==> src/rtl/alu_arb_pkg.sv <==
// Shared types and constants for the ALU issue arbiter.
// States, payload/result bundles and instruction type codes.
package alu_arb_pkg;

  localparam int DATA_W      = 32;
  localparam int TIMEOUT_DEF = 255;

  localparam logic [3:0] TYPE_DP   = 4'b0000;
  localparam logic [3:0] TYPE_BR   = 4'b0001;
  localparam logic [3:0] TYPE_LDST = 4'b0010;

  typedef enum logic [2:0] {
    IDLE,
    LAUNCH,
    WAIT_LO,
    WAIT_HI,
    CAPTURE
  } state_t;

  typedef struct packed {
    logic [3:0]        typ;
    logic [DATA_W-1:0] d1;
    logic [DATA_W-1:0] d2;
    logic [DATA_W-1:0] d3;
    logic [DATA_W-1:0] d4;
    logic [DATA_W-1:0] srcdst;
  } payload_t;

  typedef struct packed {
    logic [DATA_W-1:0] res1;
    logic [DATA_W-1:0] res2;
    logic [DATA_W-1:0] cpsr;
    logic [DATA_W-1:0] srcdst;
    logic              w;
    logic              m;
  } result_t;

endpackage

==> src/rtl/alu_issue_arbiter_if.sv <==
// Issue-side bundle: per-requester request buses plus the tagged response.
// master = decoder issue logic, slave = arbiter.
interface alu_issue_arbiter_if
  import alu_arb_pkg::*;
#(
  parameter int NREQ = 2,
  parameter int IDW  = (NREQ > 1) ? $clog2(NREQ) : 1
);

  logic [NREQ-1:0]        req_valid;
  logic [NREQ-1:0]        req_ready;
  logic [NREQ*4-1:0]      req_type;
  logic [NREQ*DATA_W-1:0] req_data1;
  logic [NREQ*DATA_W-1:0] req_data2;
  logic [NREQ*DATA_W-1:0] req_data3;
  logic [NREQ*DATA_W-1:0] req_data4;
  logic [NREQ*DATA_W-1:0] req_srcdst;

  logic                   rsp_valid;
  logic [IDW-1:0]         rsp_id;
  logic [DATA_W-1:0]      rsp_data1;
  logic [DATA_W-1:0]      rsp_data2;
  logic [DATA_W-1:0]      rsp_cpsr;
  logic [DATA_W-1:0]      rsp_srcdst;
  logic                   rsp_w;
  logic                   rsp_m;

  modport master (
    output req_valid, req_type,
    output req_data1, req_data2,
    output req_data3, req_data4,
    output req_srcdst,
    input  req_ready,
    input  rsp_valid, rsp_id,
    input  rsp_data1, rsp_data2,
    input  rsp_cpsr, rsp_srcdst,
    input  rsp_w, rsp_m
  );

  modport slave (
    input  req_valid, req_type,
    input  req_data1, req_data2,
    input  req_data3, req_data4,
    input  req_srcdst,
    output req_ready,
    output rsp_valid, rsp_id,
    output rsp_data1, rsp_data2,
    output rsp_cpsr, rsp_srcdst,
    output rsp_w, rsp_m
  );

endinterface

==> src/rtl/alu_ready_sync.sv <==
// Multi-flop synchronizer bringing the async ALU readyOut into clk.
// Cleared on reset so the first operation sees a low ready.
module alu_ready_sync #(
  parameter int SYNC_STAGES = 2
) (
  input  logic clk,
  input  logic reset,
  input  logic alu_ready_i,
  output logic rdy_s
);

  logic [SYNC_STAGES-1:0] chain;

  always_ff @(posedge clk or posedge reset) begin
    if (reset) begin
      chain <= '0;
    end else begin
      chain <= {chain[SYNC_STAGES-2:0], alu_ready_i};
    end
  end

  assign rdy_s = chain[SYNC_STAGES-1];

endmodule

==> src/rtl/alu_issue_arbiter.sv <==
// Round-robin front end sharing one asynchronous ALU among NREQ issue slots.
// Define ALU_ARB_TIMEOUT_EN to enable the sticky watchdog on the WAIT states.
module alu_issue_arbiter
  import alu_arb_pkg::*;
#(
  parameter int NREQ        = 2,
  parameter int SYNC_STAGES = 2,
  parameter int TIMEOUT     = TIMEOUT_DEF
) (
  input  logic              clk,
  input  logic              reset,
  alu_issue_arbiter_if.slave issue,
  output logic [DATA_W-1:0] alu_data1,
  output logic [DATA_W-1:0] alu_data2,
  output logic [DATA_W-1:0] alu_data3,
  output logic [DATA_W-1:0] alu_data4,
  output logic [3:0]        alu_type,
  output logic [DATA_W-1:0] alu_srcdst,
  output logic              alu_trigger,
  output logic              alu_go,
  input  logic              alu_ready_i,
  input  logic [DATA_W-1:0] alu_res1,
  input  logic [DATA_W-1:0] alu_res2,
  input  logic [DATA_W-1:0] alu_cpsr,
  input  logic [DATA_W-1:0] alu_srcdst_i,
  input  logic              alu_w,
  input  logic              alu_m,
  output logic              busy,
  output logic              error
);

  localparam int IDW = (NREQ > 1) ? $clog2(NREQ) : 1;

  state_t         state, state_n;
  logic           rdy_s;
  logic           first_op;
  logic [IDW-1:0] ptr;
  logic [IDW-1:0] grant_id;
  logic [IDW-1:0] hi_id, lo_id;
  logic           hi_hit, lo_hit;
  logic           launch;
  payload_t       pl_a [NREQ];
  payload_t       pl_q;
  result_t        rsp_q;
  logic           rsp_valid_q;
  logic [IDW-1:0] rsp_id_q;
  logic           trig_q;
  logic           go_q;

  alu_ready_sync #(
    .SYNC_STAGES (SYNC_STAGES)
  ) u_sync (
    .clk         (clk),
    .reset       (reset),
    .alu_ready_i (alu_ready_i),
    .rdy_s       (rdy_s)
  );

  always_comb begin
    for (int i = 0; i < NREQ; i++) begin
      pl_a[i].typ    = issue.req_type[i*4 +: 4];
      pl_a[i].d1     = issue.req_data1[i*DATA_W +: DATA_W];
      pl_a[i].d2     = issue.req_data2[i*DATA_W +: DATA_W];
      pl_a[i].d3     = issue.req_data3[i*DATA_W +: DATA_W];
      pl_a[i].d4     = issue.req_data4[i*DATA_W +: DATA_W];
      pl_a[i].srcdst = issue.req_srcdst[i*DATA_W +: DATA_W];
    end
  end

  // Lowest valid index above ptr wins; otherwise wrap to lowest at/below ptr.
  always_comb begin
    hi_hit = 1'b0;
    lo_hit = 1'b0;
    hi_id  = '0;
    lo_id  = '0;
    for (int i = NREQ - 1; i >= 0; i--) begin
      if (issue.req_valid[i]) begin
        if (IDW'(i) > ptr) begin
          hi_hit = 1'b1;
          hi_id  = IDW'(i);
        end else begin
          lo_hit = 1'b1;
          lo_id  = IDW'(i);
        end
      end
    end
    grant_id = hi_hit ? hi_id : lo_id;
  end

  assign launch = (state == IDLE) && !reset
                  && (hi_hit || lo_hit)
                  && (rdy_s || first_op);

  assign issue.req_ready = launch ? (NREQ'(1) << grant_id)
                                  : '0;

`ifdef ALU_ARB_TIMEOUT_EN
  localparam logic [15:0] WD_LIM = 16'(TIMEOUT - 2);

  logic [15:0] wd_cnt;
  logic        wd_hit;
  logic        err_q;

  assign wd_hit = ((state == WAIT_LO) || (state == WAIT_HI))
                  && (wd_cnt == WD_LIM);

  always_ff @(posedge clk or posedge reset) begin
    if (reset) begin
      wd_cnt <= '0;
      err_q  <= 1'b0;
    end else begin
      if (state == LAUNCH) begin
        wd_cnt <= '0;
      end else if ((state == WAIT_LO) || (state == WAIT_HI)) begin
        wd_cnt <= wd_cnt + 16'd1;
      end
      if (wd_hit) begin
        err_q <= 1'b1;
      end
    end
  end

  assign error = err_q;
`else
  assign error = 1'b0;
`endif

  always_ff @(posedge clk or posedge reset) begin
    if (reset) begin
      state <= IDLE;
    end else begin
      state <= state_n;
    end
  end

  always_comb begin
    state_n = state;
    unique case (state)
      IDLE:    if (launch) state_n = LAUNCH;
      LAUNCH:  state_n = WAIT_LO;
      WAIT_LO: if (!rdy_s) state_n = WAIT_HI;
      WAIT_HI: if (rdy_s) state_n = CAPTURE;
      CAPTURE: state_n = IDLE;
      default: state_n = IDLE;
    endcase
`ifdef ALU_ARB_TIMEOUT_EN
    if (wd_hit) begin
      state_n = IDLE;
    end
`endif
  end

  always_ff @(posedge clk or posedge reset) begin
    if (reset) begin
      ptr         <= IDW'(NREQ - 1);
      first_op    <= 1'b1;
      pl_q        <= '0;
      rsp_q       <= '0;
      rsp_valid_q <= 1'b0;
      rsp_id_q    <= '0;
      trig_q      <= 1'b0;
      go_q        <= 1'b0;
    end else begin
      rsp_valid_q <= 1'b0;
      if (launch) begin
        ptr  <= grant_id;
        pl_q <= pl_a[grant_id];
      end
      if (state == LAUNCH) begin
        trig_q <= ~trig_q;
        go_q   <= 1'b1;
      end
      if (state == CAPTURE) begin
        rsp_q.res1   <= alu_res1;
        rsp_q.res2   <= alu_res2;
        rsp_q.cpsr   <= alu_cpsr;
        rsp_q.srcdst <= alu_srcdst_i;
        rsp_q.w      <= alu_w;
        rsp_q.m      <= alu_m;
        rsp_valid_q  <= 1'b1;
        rsp_id_q     <= ptr;
        go_q         <= 1'b0;
        first_op     <= 1'b0;
      end
`ifdef ALU_ARB_TIMEOUT_EN
      // A hung ALU never raises ready again; re-arm as if fresh.
      if (wd_hit) begin
        go_q     <= 1'b0;
        first_op <= 1'b1;
      end
`endif
    end
  end

  assign alu_data1  = pl_q.d1;
  assign alu_data2  = pl_q.d2;
  assign alu_data3  = pl_q.d3;
  assign alu_data4  = pl_q.d4;
  assign alu_type   = pl_q.typ;
  assign alu_srcdst = pl_q.srcdst;
  assign alu_trigger = trig_q;
  assign alu_go      = go_q;

  assign issue.rsp_valid  = rsp_valid_q;
  assign issue.rsp_id     = rsp_id_q;
  assign issue.rsp_data1  = rsp_q.res1;
  assign issue.rsp_data2  = rsp_q.res2;
  assign issue.rsp_cpsr   = rsp_q.cpsr;
  assign issue.rsp_srcdst = rsp_q.srcdst;
  assign issue.rsp_w      = rsp_q.w;
  assign issue.rsp_m      = rsp_q.m;

  assign busy = (state != IDLE);

endmodule

==> src/flat_wrapper.sv <==
// flat-port wrapper written by rule: the top's interface ports become plain ports
module alu_issue_arbiter_flat import alu_arb_pkg::*;
#(
  parameter int NREQ        = 2,
  parameter int SYNC_STAGES = 2,
  parameter int TIMEOUT     = TIMEOUT_DEF
)
  (clk, reset, alu_data1, alu_data2, alu_data3, alu_data4, alu_type, alu_srcdst, alu_trigger, alu_go, alu_ready_i, alu_res1, alu_res2, alu_cpsr, alu_srcdst_i, alu_w, alu_m, busy, error, issue_req_valid, issue_req_type, issue_req_data1, issue_req_data2, issue_req_data3, issue_req_data4, issue_req_srcdst, issue_req_ready, issue_rsp_valid, issue_rsp_id, issue_rsp_data1, issue_rsp_data2, issue_rsp_cpsr, issue_rsp_srcdst, issue_rsp_w, issue_rsp_m);
  alu_issue_arbiter_if #(.NREQ(NREQ)) issue_i ();
  input  logic clk;
  input  logic reset;
  output logic [DATA_W-1:0] alu_data1;
  output logic [DATA_W-1:0] alu_data2;
  output logic [DATA_W-1:0] alu_data3;
  output logic [DATA_W-1:0] alu_data4;
  output logic [3:0] alu_type;
  output logic [DATA_W-1:0] alu_srcdst;
  output logic alu_trigger;
  output logic alu_go;
  input  logic alu_ready_i;
  input  logic [DATA_W-1:0] alu_res1;
  input  logic [DATA_W-1:0] alu_res2;
  input  logic [DATA_W-1:0] alu_cpsr;
  input  logic [DATA_W-1:0] alu_srcdst_i;
  input  logic alu_w;
  input  logic alu_m;
  output logic busy;
  output logic error;
  input wire logic [$bits(issue_i.req_valid)-1:0] issue_req_valid;
  input wire logic [$bits(issue_i.req_type)-1:0] issue_req_type;
  input wire logic [$bits(issue_i.req_data1)-1:0] issue_req_data1;
  input wire logic [$bits(issue_i.req_data2)-1:0] issue_req_data2;
  input wire logic [$bits(issue_i.req_data3)-1:0] issue_req_data3;
  input wire logic [$bits(issue_i.req_data4)-1:0] issue_req_data4;
  input wire logic [$bits(issue_i.req_srcdst)-1:0] issue_req_srcdst;
  output wire logic [$bits(issue_i.req_ready)-1:0] issue_req_ready;
  output wire logic [$bits(issue_i.rsp_valid)-1:0] issue_rsp_valid;
  output wire logic [$bits(issue_i.rsp_id)-1:0] issue_rsp_id;
  output wire logic [$bits(issue_i.rsp_data1)-1:0] issue_rsp_data1;
  output wire logic [$bits(issue_i.rsp_data2)-1:0] issue_rsp_data2;
  output wire logic [$bits(issue_i.rsp_cpsr)-1:0] issue_rsp_cpsr;
  output wire logic [$bits(issue_i.rsp_srcdst)-1:0] issue_rsp_srcdst;
  output wire logic [$bits(issue_i.rsp_w)-1:0] issue_rsp_w;
  output wire logic [$bits(issue_i.rsp_m)-1:0] issue_rsp_m;
  assign issue_i.req_valid = issue_req_valid;
  assign issue_i.req_type = issue_req_type;
  assign issue_i.req_data1 = issue_req_data1;
  assign issue_i.req_data2 = issue_req_data2;
  assign issue_i.req_data3 = issue_req_data3;
  assign issue_i.req_data4 = issue_req_data4;
  assign issue_i.req_srcdst = issue_req_srcdst;
  assign issue_req_ready = issue_i.req_ready;
  assign issue_rsp_valid = issue_i.rsp_valid;
  assign issue_rsp_id = issue_i.rsp_id;
  assign issue_rsp_data1 = issue_i.rsp_data1;
  assign issue_rsp_data2 = issue_i.rsp_data2;
  assign issue_rsp_cpsr = issue_i.rsp_cpsr;
  assign issue_rsp_srcdst = issue_i.rsp_srcdst;
  assign issue_rsp_w = issue_i.rsp_w;
  assign issue_rsp_m = issue_i.rsp_m;
  alu_issue_arbiter #(.NREQ(NREQ), .SYNC_STAGES(SYNC_STAGES), .TIMEOUT(TIMEOUT)) u_core (.clk(clk), .reset(reset), .issue(issue_i), .alu_data1(alu_data1), .alu_data2(alu_data2), .alu_data3(alu_data3), .alu_data4(alu_data4), .alu_type(alu_type), .alu_srcdst(alu_srcdst), .alu_trigger(alu_trigger), .alu_go(alu_go), .alu_ready_i(alu_ready_i), .alu_res1(alu_res1), .alu_res2(alu_res2), .alu_cpsr(alu_cpsr), .alu_srcdst_i(alu_srcdst_i), .alu_w(alu_w), .alu_m(alu_m), .busy(busy), .error(error));
endmodule
==> config.mk <==
export PLATFORM = asap7
export DESIGN_NAME = alu_issue_arbiter_flat
export DESIGN_NICKNAME = d
export VERILOG_FILES = /design/src/rtl/alu_arb_pkg.sv /design/src/rtl/alu_issue_arbiter_if.sv /design/src/rtl/alu_ready_sync.sv /design/src/rtl/alu_issue_arbiter.sv /design/src/flat_wrapper.sv
export SDC_FILE = /design/constraint.sdc
export NUM_CORES = 1
export LEC_CHECK = 0
export ABC_CLOCK_PERIOD_IN_PS = 2690
export BUFFER_PORTS_ARGS = -buffer_cell BUFx2_ASAP7_75t_R
export CAP_MARGIN = 40
export CORE_AREA = 2 2 24.4 24.6
export CORNER = WC
export DETAILED_ROUTE_END_ITERATION = 7
export DIE_AREA = 0 0 26.4 26.6
export GPL_TIMING_DRIVEN = 0
export PLACE_DENSITY = 0.76
export SYNTH_ARGS = -nofsm -noshare
export SYNTH_HDL_FRONTEND = slang
export SYNTH_SLANG_ARGS = --single-unit
==> constraint.sdc <==
# times in ps, capacitances in fF
create_clock -name clk -period 2690 [get_ports clk]
set_input_delay 134.5 -clock clk [delete_from_list [all_inputs] [get_ports clk]]
set_output_delay 134.5 -clock clk [all_outputs]
set_load 2 [all_outputs]
==> flow_summary.yaml, run 1 <==
setup_path:
  required_ps: 2556
  start_kind: "flip-flop"
  r2r-start: "u_core.state[0]"
  cp-startpoint: "u_core.u_sync.chain[1]"
  crit_arrival_ps: 530
  worstPathMaxFanout: 10
  cp_slowest_cell: "DFFASRHQNx1"
  path_cells: "AO21x1, OR4x1, BUFx6f, BUFx3, BUFx3, NOR2x1, BUFx2"
  cp_common_cell: "BUFx3"
  path_class: "flip-flop to output pin"
  endpoint_kind: "output pin"
  critical-path-max-stage-delay_ps: 103
power_and_ir_drop:
  ir_drop_mv: 0.871
  power_density_mw_per_mm2: 1860
  p_sw_mw: 0.212
  p_int_mw: 0.374
  sequentialPowerShare_pct: 36.7
  power.leakage_nw: 3100
  p_comb_share_pct: 50.1
  clock_power_share_pct: 13.2
  p_sw_share_pct: 36.0
  power.total_mw: 0.588
layout:
  layout-drive-gt1-share_pct: 50.5
  areaGrowthSynthToFinish_pct: 35.8
  finalCoreUtilization_pct: 63.3
  nNetsFinal: 3265
  n_fill_cell: 2733
  final_area_um2: 317
  diodes: 0
  layout_common_cells: "BUFx2 (890), DFFASRHQNx1 (305), TIEHIx1 (305)"
  final_common_cell: "BUFx2"
min_path:
  worstHoldStart: "alu_ready_i"
  hold_path_class: "primary input to flip-flop"
clock_network:
  clk_latency_ps: 125
  cts-root-buf: "BUFx8"
  post_cts_resized: 0
  cts_htree_levels: 1
  cts.reportedPaths.clkPinSlew_ps: 23
  clock-sinks: 305
  cts_buffers: 18
  clk_path_buf_depth: 3
  tritoncts: "built"
  cts_setup_buffers: 0
  holdBufCountCts: 0
synthesis:
  synth_area_um2: 233
  yosys.area.top_type: "DFFASRHQNx1"
  yosysWarnings: 1
  synth_seq_area_share_pct: 49.6
  synth_seq_cells: 305
  synth_top_area_share_pct: 49.6
  syn_avg_cell_area_um2: 0.137
  synthArstFlopShare_pct: 100
  synthTopCellsByArea: "DFFASRHQNx1 (50%), OA21x2 (13%), OA211x2 (8.2%), AO21x1 (6.3%), NAND2x1 (6.2%)"
  syn_inst: 1707
  dominantRegCellSynth: "DFFASRHQNx1"
  netlist-cell-type-count: 22
floorplan:
  die_w_um: 26.4
  core-area_um2: 500
  fp.dieH_um: 26.6
  die-area_um2: 702
  rows: 83
  start_util_pct: 46.7
  ios: 765
run_status:
  status: "finished, final reports clean"
global_route:
  grt_max_degree: 42
  overflow: 0
  grt_pass1_wl_um: 12400
  first_global_vias: 19392
  track_usage_pct: 14.4
drt:
  routed-wl-m3_um: 3580
  wl_m2_um: 2550
  drt_iter0_markers: 583
  vias: 21352
  drt-total-wl_um: 8820
  dr_wl_m4_um: 1770
  ant_nets: 0
  drc: 0
  firstDrtPassIters: 4
  routed_via_density: 7.18
  wl_per_cell_um: 2.96
timing:
  tns_ps: 0
  relSlewSlack_pct: 57.8
  max_clock_freq_ghz: 1.51
  rsz0062_at_grt: "false"
  fin_crit_sh_pct: 24.7
  tightest_slew_ps: 135
  fin_crit_ps: 664
  setup_viol: 0
  slew_violations: 0
  fin_skew_ps: 11.2
  hold_viol_final: 0
placed_design:
  postPlaceCellArea_um2: 310
  dp_hpwl_um: 7380
  gp_congestion: 0.646
  portBuffers: 763
job:
  cap_violations: 0
==> critical path, delay by kind of cell, from the launching register on <==
| family | cells | cell delay [ps] |
|---|---|---|
| and+or+nand+nor | 2 | 84 |
| AOI/OAI and AO/OA | 1 | 46 |
| buffers and inverters | 4 | 169 |
| DFF | 1 | 103 |
==> power by group through the flow <==
stage               Combinational, mW  Clock [mW]  Sequential [mW]
global route                    0.308      0.0815            0.218
detailed placement              0.294           0            0.217
floorplan                       0.192           0            0.216
CTS                             0.295      0.0780            0.216
finish                          0.295      0.0777            0.216
global placement                0.291           0            0.220
==> cells in the mapped netlist (2+ instances only) <==
cell type and instances:
DFFASRHQNx1 305, INVx1 304, OA21x2 297, AO21x1 167
NAND2x1 166, OA211x2 164, OR3x1 134, BUFx2 126
BUFx3 11, BUFx6f 10, BUFx4f 6, NOR2x1 6
OR2x2 2
==> worst paths after layout <==
path	to	slack [ps]	cells after the start
max in group asynchronous	u_core.alu_data3[10]	2420	5
worst min register to register	u_core.u_sync.chain[1]	73	1
worst max-delay path	issue_req_ready[0]	2026	7
worst min-delay path	u_core.u_sync.chain[0]	10	1
min in group asynchronous	u_core.issue.rsp_w	42	2
worst max register to register	u_core.issue.rsp_srcdst[7]	2220	6
==> logic make-up (layout without fill, tap and decap cells) <==
| family | Yosys count | in the layout | synth area share [%] |
|---|---|---|---|
| AND/OR/NAND/NOR | 310 | 310 | 11.6 |
| flip-flops | 305 | 305 | 49.6 |
| AO/OA/AOI/OAI | 630 | 630 | 27.6 |
| other | 2 | 306 | 0.0375 |
| buffers and inverters | 459 | 1257 | 11.1 |
| XOR/XNOR | 1 | 1 | 0.0688 |
==> registers in the layout (all words and copies together) (netlist names) <==
register,count
u_core.alu_data1,32
u_core.alu_data2,32
u_core.alu_data3,32
u_core.alu_data4,32
u_core.alu_go,1
u_core.alu_srcdst,32
u_core.alu_trigger,1
u_core.alu_type,4
u_core.first_op,1
u_core.issue.rsp_cpsr,32
u_core.issue.rsp_data1,32
u_core.issue.rsp_data2,32
u_core.issue.rsp_id,1
u_core.issue.rsp_m,1
u_core.issue.rsp_srcdst,32
u_core.issue.rsp_valid,1
u_core.issue.rsp_w,1
u_core.ptr,1
u_core.state,3
u_core.u_sync.chain,2
==> final cells by class <==
type / instances / area [µm²] / share of cell area (%)
inverters: 305 / 13.4 / 4.24
repair buffers: 771 / 58.2 / 18.4
well taps: 166 / 4.84 / 1.53
tie cells: 306 / 13.4 / 4.23
plain buffers: 154 / 12.6 / 3.97
clock buffers: 27 / 7.01 / 2.22
flip-flops and latches: 305 / 116 / 36.5
multi-input cells: 941 / 91.6 / 28.9
==> metal layers <==
metal	vias to the layer above	GRT usage, %	part of all wire [%]
M1	7480	-	-
M2	11083	28.3	29
M3	2262	25.1	41
M4	515	10.4	20
M5	8	8.13	10
M6	4	0.112	0.091
M7	-	0.0956	0.068
==> per-stage QoR <==
| step | hold slack, ps | setup slack [ps] | cells |
|---|---|---|---|
| after floorplan | 67.2 | 706 | 2011 |
| after global placement | 67.5 | 197 | 2940 |
| after detailed placement | 71.0 | 2092 | 2948 |
| after CTS | 6.89 | 2020 | 2975 |
| after global routing | 1.82 | 2005 | 2975 |
| final | 9.62 | 2026 | 2975 |
Power figures use the tool's default switching activity.
==> run 2, diff against run 1 <==
--- a/config.mk
+++ b/config.mk
@@ -5,15 +5,16 @@
 export SDC_FILE = /design/constraint.sdc
 export NUM_CORES = 1
 export LEC_CHECK = 0
-export ABC_CLOCK_PERIOD_IN_PS = 2690
+export ABC_AREA = 1
+export ABC_CLOCK_PERIOD_IN_PS = 590
 export BUFFER_PORTS_ARGS = -buffer_cell BUFx2_ASAP7_75t_R
 export CAP_MARGIN = 40
-export CORE_AREA = 2 2 24.4 24.6
+export CORE_MARGIN = 2
+export CORE_UTILIZATION = 46
 export CORNER = WC
 export DETAILED_ROUTE_END_ITERATION = 7
-export DIE_AREA = 0 0 26.4 26.6
 export GPL_TIMING_DRIVEN = 0
-export PLACE_DENSITY = 0.76
+export PLACE_DENSITY = 0.77
 export SYNTH_ARGS = -nofsm -noshare
 export SYNTH_HDL_FRONTEND = slang
 export SYNTH_SLANG_ARGS = --single-unit
==> constraint.sdc (replaced) <==
# times in ps, capacitances in fF
create_clock -name clk -period 590 [get_ports clk]
set_input_delay 29.5 -clock clk [delete_from_list [all_inputs] [get_ports clk]]
set_output_delay 29.5 -clock clk [all_outputs]
set_load 2 [all_outputs]
==> flow_summary.yaml, run 2 <==
setup_path:
  path_class: "flip-flop to output pin"
  path_cells: "NAND2x1, NOR2x2, NAND2x2, BUFx2, NOR2x1, BUFx2"
  start_kind: "flip-flop"
  cp_slowest_cell: "DFFASRHQNx1"
  r2r_setup_slack_ps: 106
  required_ps: 561
  r2r-start: "u_core.ptr"
  reg2reg_depth: 9
  regToRegEndpoint: "u_core.alu_data3[29]"
  endpoint_kind: "output pin"
  critical-path-max-stage-delay_ps: 117
  cp_common_cell: "BUFx2"
  worstPathMaxFanout: 10
  crit_arrival_ps: 532
placed_design:
  place_inst: 3107
  portBuffers: 762
  dp_hpwl_um: 7150
  gp_congestion: 0.656
layout:
  multiInputGateArea_um2: 104
  areaGrowthSynthToFinish_pct: 66.8
  stdcell_count: 4300
  layout_common_cells: "BUFx2 (1,995), INVx1 (470), OAI21x1 (333)"
  layout-drive-gt1-share_pct: 54.2
  nNetsFinal: 4578
  diodes: 0
  ff_latch_area_um2: 116
  final_common_cell: "BUFx2"
  n_fill_cell: 1812
power_and_ir_drop:
  power.total_mw: 3.21
  power.leakage_nw: 4250
  ir_drop_mv: 3.38
  power_density_mw_per_mm2: 7630
synthesis:
  synthArstFlopShare_pct: 100
  netlist-cell-type-count: 25
  synthTopCellsByArea: "DFFASRHQNx1 (46%), OAI21x1 (15%), AOI21x1 (15%), INVx1 (8.1%), OA21x2 (5.3%)"
  syn_inst: 1866
  synth.most_common_cell: "INVx1"
  synth_top_area_share_pct: 45.8
  synth_area_um2: 252
  dominantRegCellSynth: "DFFASRHQNx1"
  synth_top_cells_by_count: "INVx1 (470), OAI21x1 (333), AOI21x1 (328), DFFASRHQNx1 (305), NAND2x1 (134)"
  yosys.area.top_type: "DFFASRHQNx1"
  syn_avg_cell_area_um2: 0.135
  synth_seq_cells: 305
  synth_seq_area_share_pct: 45.8
  yosysWarnings: 1
timing:
  fin_crit_ps: 562
  fin_skew_ps: 11.0
  fin_crit_sh_pct: 95.2
  tightest_slew_ps: 239
  whs_ps: -0.432
  rsz0062_at_grt: "false"
  slew_violations: 0
  relSlewSlack_pct: 25.4
  hold_viol_final: 2
  setup_viol: 0
  max_clock_freq_ghz: 1.78
clock_network:
  post_cts_resized: 0
  cts.reportedPaths.clkPinSlew_ps: 23
  tritoncts: "built"
  cts-root-buf: "BUFx8"
  clock-sinks: 305
  cts_htree_levels: 1
  clk_latency_ps: 130
  clk_path_buf_depth: 3
  cts_buffers: 20
  cts_setup_buffers: 0
drt:
  firstDrtPassIters: 4
  drt_iter0_markers: 753
  drt-total-wl_um: 11600
  routed_via_density: 6.81
  drc: 0
  wl_per_cell_um: 2.70
  ant_nets: 0
  vias: 29269
global_route:
  track_usage_pct: 14.8
  grt_max_degree: 106
  overflow: 0
  grt_pass1_wl_um: 14000
  first_global_vias: 23425
floorplan:
  core-area_um2: 542
  ios: 765
  start_util_pct: 46.6
  fp.dieH_um: 27.4
  die-area_um2: 752
  die_w_um: 27.4
  rows: 86
min_path:
  hold_path_class: "primary input to flip-flop"
  worstHoldStart: "issue_req_srcdst[20]"
  hold_depth: 7
  min_to: "u_core.alu_srcdst[20]"
run_status:
  status: "finished with violations"
  violations: "negative hold slack"
job:
  cap_violations: 0
-- run 2: changes by cell type in the layout (fill, tap and decap cells not counted), moves of 37 or more --
cell / delta
BUFx2: +1105
AO21x1: -165
OA21x2: -167
OAI21x1: +332
AOI21x1: +327
OA211x2: -164
OR3x1: -133
INVx1: +167
BUFx3: +37
-- run 2: repair_timing --
action,4_1_cts,5_1_grt
hold buffers,632,526
hold endpoints to repair,519,184
endpoints found under the setup margin,0,0
-- run 2: layout make-up --
cell class | instances | share of cell area (%)
Multi-Input combinational cell | 945 | 24.8
Tap cell | 172 | 1.19
Timing Repair Buffer | 1923 | 33.6
Buffer | 139 | 2.75
Tie cell | 306 | 3.18
Clock inverter | 4 | 0.152
Clock buffer | 31 | 1.91
Sequential cell | 305 | 27.5
Inverter | 475 | 5.04
-- run 2: worst max path at each step --
stage,slack (ps),cells past startpoint,startpoint,end
floorplan,25,7,reset,u_core.alu_data1[0]
global placement,-151,8,reset,u_core.alu_data4[11]
detailed placement,112,10,reset,u_core.alu_srcdst[4]
CTS,23,6,u_core.state[2],issue_req_ready[1]
global route,3,6,u_core.state[2],issue_req_ready[0]
finish,28,6,u_core.state[2],issue_req_ready[1]
-- run 2: critical path, delay by kind of cell (launching register included) --
kind / cells / cell delay [ps]
simple gates: 4 / 167
buf+inv: 2 / 114
flops: 1 / 117
-- run 2: per-stage QoR --
stage	TNS (ps)	util (%)	worst slack (ps)	area, µm²
3_3_place_gp	-23798	60.3	-151	327
5_1_grt	0	77.7	2.53	421
6_report	0	77.7	28.4	421
3_5_place_dp	0	60.6	112	328
4_1_cts	0	70.7	23.4	383
2_1_floorplan	0	-	25.3	266
-- run 2: kinds of logic after synthesis --
| group | synth area share [%] |
|---|---|
| DFF | 45.8 |
| xor gates and xnor gates | 0.0635 |
| other | 0.0347 |
| buffers and inverters | 12.8 |
| and+or+nand+nor | 5.30 |
| AOI/OAI and AO/OA | 36.0 |
-- run 2: routing by layer --
metal	global-route usage (%)	wire length (µm)
M6	0	4
M7	0	27
M5	7.23	1010
M3	28.7	5550
M2	28.3	2850
M4	8.69	2160
-- run 2: power by group --
part / switching (mW) / internal [mW]
Clock: 0.186 / 0.226
Combinational: 0.996 / 0.863
Sequential: 0.128 / 0.809
==> run 3, diff against run 2 <==
--- a/config.mk
+++ b/config.mk
@@ -6,15 +6,15 @@
 export NUM_CORES = 1
 export LEC_CHECK = 0
 export ABC_AREA = 1
-export ABC_CLOCK_PERIOD_IN_PS = 590
+export ABC_CLOCK_PERIOD_IN_PS = 550
 export BUFFER_PORTS_ARGS = -buffer_cell BUFx2_ASAP7_75t_R
 export CAP_MARGIN = 40
 export CORE_MARGIN = 2
-export CORE_UTILIZATION = 46
+export CORE_UTILIZATION = 51
 export CORNER = WC
 export DETAILED_ROUTE_END_ITERATION = 7
 export GPL_TIMING_DRIVEN = 0
-export PLACE_DENSITY = 0.77
+export PLACE_DENSITY = 0.81
 export SYNTH_ARGS = -nofsm -noshare
 export SYNTH_HDL_FRONTEND = slang
 export SYNTH_SLANG_ARGS = --single-unit
==> constraint.sdc (replaced) <==
# times in ps, capacitances in fF
create_clock -name clk -period 550 [get_ports clk]
set_input_delay 27.5 -clock clk [delete_from_list [all_inputs] [get_ports clk]]
set_output_delay 27.5 -clock clk [all_outputs]
set_load 2 [all_outputs]
==> flow_summary.yaml, run 3 (same netlist as run 2, synthesis figures left out) <==
run_status:
  status: "finished, final reports clean"
layout:
  nNetsFinal: 4513
  layout-drive-gt1-share_pct: 53.5
  final_common_cell: "BUFx2"
  diodes: 0
  areaGrowthSynthToFinish_pct: 64.3
  layout_common_cells: "BUFx2 (1,934), INVx1 (470), OAI21x1 (333)"
  stdcell_count: 4222
drt:
  drc: 0
  vias: 29942
  routed_via_density: 7.09
  drt_iter0_markers: 633
  ant_nets: 0
  drt-total-wl_um: 12400
  wl_per_cell_um: 2.93
  firstDrtPassIters: 6
global_route:
  overflow: 0
  grt_max_degree: 101
  track_usage_pct: 17.2
  first_global_vias: 23999
  grt_pass1_wl_um: 14800
clock_network:
  cts-root-buf: "BUFx8"
  cts.reportedPaths.clkPinSlew_ps: 22
  clk_latency_ps: 126
  cts_htree_levels: 1
  clock-sinks: 305
  post_cts_resized: 0
  cts_buffers: 19
  clk_path_buf_depth: 3
  tritoncts: "built"
floorplan:
  core-area_um2: 485
  rows: 81
  die-area_um2: 689
  die_w_um: 26.2
  ios: 765
  fp.dieH_um: 26.2
  start_util_pct: 52.0
setup_path:
  r2r-start: "u_core.state[2]"
  r2r_setup_slack_ps: 69
  endpoint_kind: "output pin"
  cp-startpoint: "u_core.state[2]"
  path_class: "flip-flop to output pin"
  start_kind: "flip-flop"
  worstPathMaxFanout: 10
  crit_arrival_ps: 495
  required_ps: 523
power_and_ir_drop:
  p_int_mw: 1.99
  ir_drop_mv: 3.58
  p_sw_mw: 1.44
  sequentialPowerShare_pct: 29.6
  power.leakage_nw: 4160
  p_comb_share_pct: 58.9
  p_sw_share_pct: 41.9
  clock_power_share_pct: 11.5
  power_density_mw_per_mm2: 8280
timing:
  whs_ps: 1.52
  relSlewSlack_pct: 21.9
  slew_violations: 0
  fin_crit_ps: 522
  tns_ps: 0
  max_clock_freq_ghz: 1.91
  setup_viol: 0
  hold_viol_final: 0
  rsz0062_at_grt: "false"
  fin_crit_sh_pct: 95.0
  fin_skew_ps: 11.5
  tightest_slew_ps: 250
placed_design:
  portBuffers: 762
  gp_congestion: 0.612
  place_inst: 3097
  dp_hpwl_um: 7200
min_path:
  worstHoldStart: "issue_req_srcdst[16]"
  hold_path_class: "primary input to flip-flop"
job:
  cap_violations: 0
run 3: changes by cell type in the layout (fill, tap and decap cells not counted):
cell        change
BUFx2          -61
BUFx8           -4
BUFx16f         -2
BUFx10          -1
BUFx3           +1
CKINVDCx11      +1
CKINVDCx14      -1
INVx3           -1
run 3: layout make-up:
| type | instances | area, µm² |
|---|---|---|
| clock inverter | 3 | 0.539 |
| buffer | 138 | 11.5 |
| inverter | 475 | 21.2 |
| clock buffer | 28 | 6.78 |
| tie | 306 | 13.4 |
| sequential | 305 | 116 |
| timing repair buffer | 1860 | 137 |
| fill | 1422 | 70.6 |
| multi-input combinational | 945 | 104 |
| tap | 162 | 4.72 |
run 3: worst max-delay path, stage by stage (launching register included):
cell and delay, ps:
DFFASRHQNx1 117, NAND2x1 60, NOR2x2 42, INVx3 24, BUFx2 66, BUFx2 56
run 3: power by group through the flow:
stage	clock [mW]	sequential [mW]	combinational [mW]
after CTS	0.385	0.989	1.75
after global placement	0	0.995	1.51
after detailed placement	0	0.998	1.53
after floorplan	0	0.984	1.04
after global routing	0.406	1.02	2.08
final	0.394	1.02	2.02
run 3: routing by layer:
| metal | track usage (%) | routed length (µm) |
|---|---|---|
| M2 | 31.1 | 2850 |
| M5 | 8.98 | 1150 |
| M3 | 34.3 | 5940 |
| M7 | 0 | 7 |
| M4 | 10.7 | 2410 |
| M6 | 0 | 9 |
run 3: path summary, 6_finish.rpt:
| check | to | depth (start not counted) |
|---|---|---|
| setup / recovery | busy | 5 |
| hold / removal | u_core.alu_srcdst[16] | 7 |
| setup reg to reg | u_core.alu_data3[13] | 8 |
| hold reg to reg | u_core.u_sync.chain[1] | 1 |
| max in group asynchronous | u_core.issue.rsp_data2[2] | 6 |
| min in group asynchronous | u_core.alu_type[3] | 5 |
run 3: through the flow:
step	total power, mW	instance area, µm²	setup WS, ps	util (%)
floorplan	2.03	266	35.6	-
global placement	2.50	326	-123	67.2
detailed placement	2.53	328	76.5	67.5
CTS	3.13	381	17.8	78.4
global route	3.51	415	8.05	85.5
finish	3.43	415	27.6	85.5
run 3: timing repair:
item,4_1_cts,5_1_grt
setup endpoints to repair,2,2
setup buffers,0,4
hold buffers,626,465
endpoints found under the hold margin,511,140
pin swaps,0,1
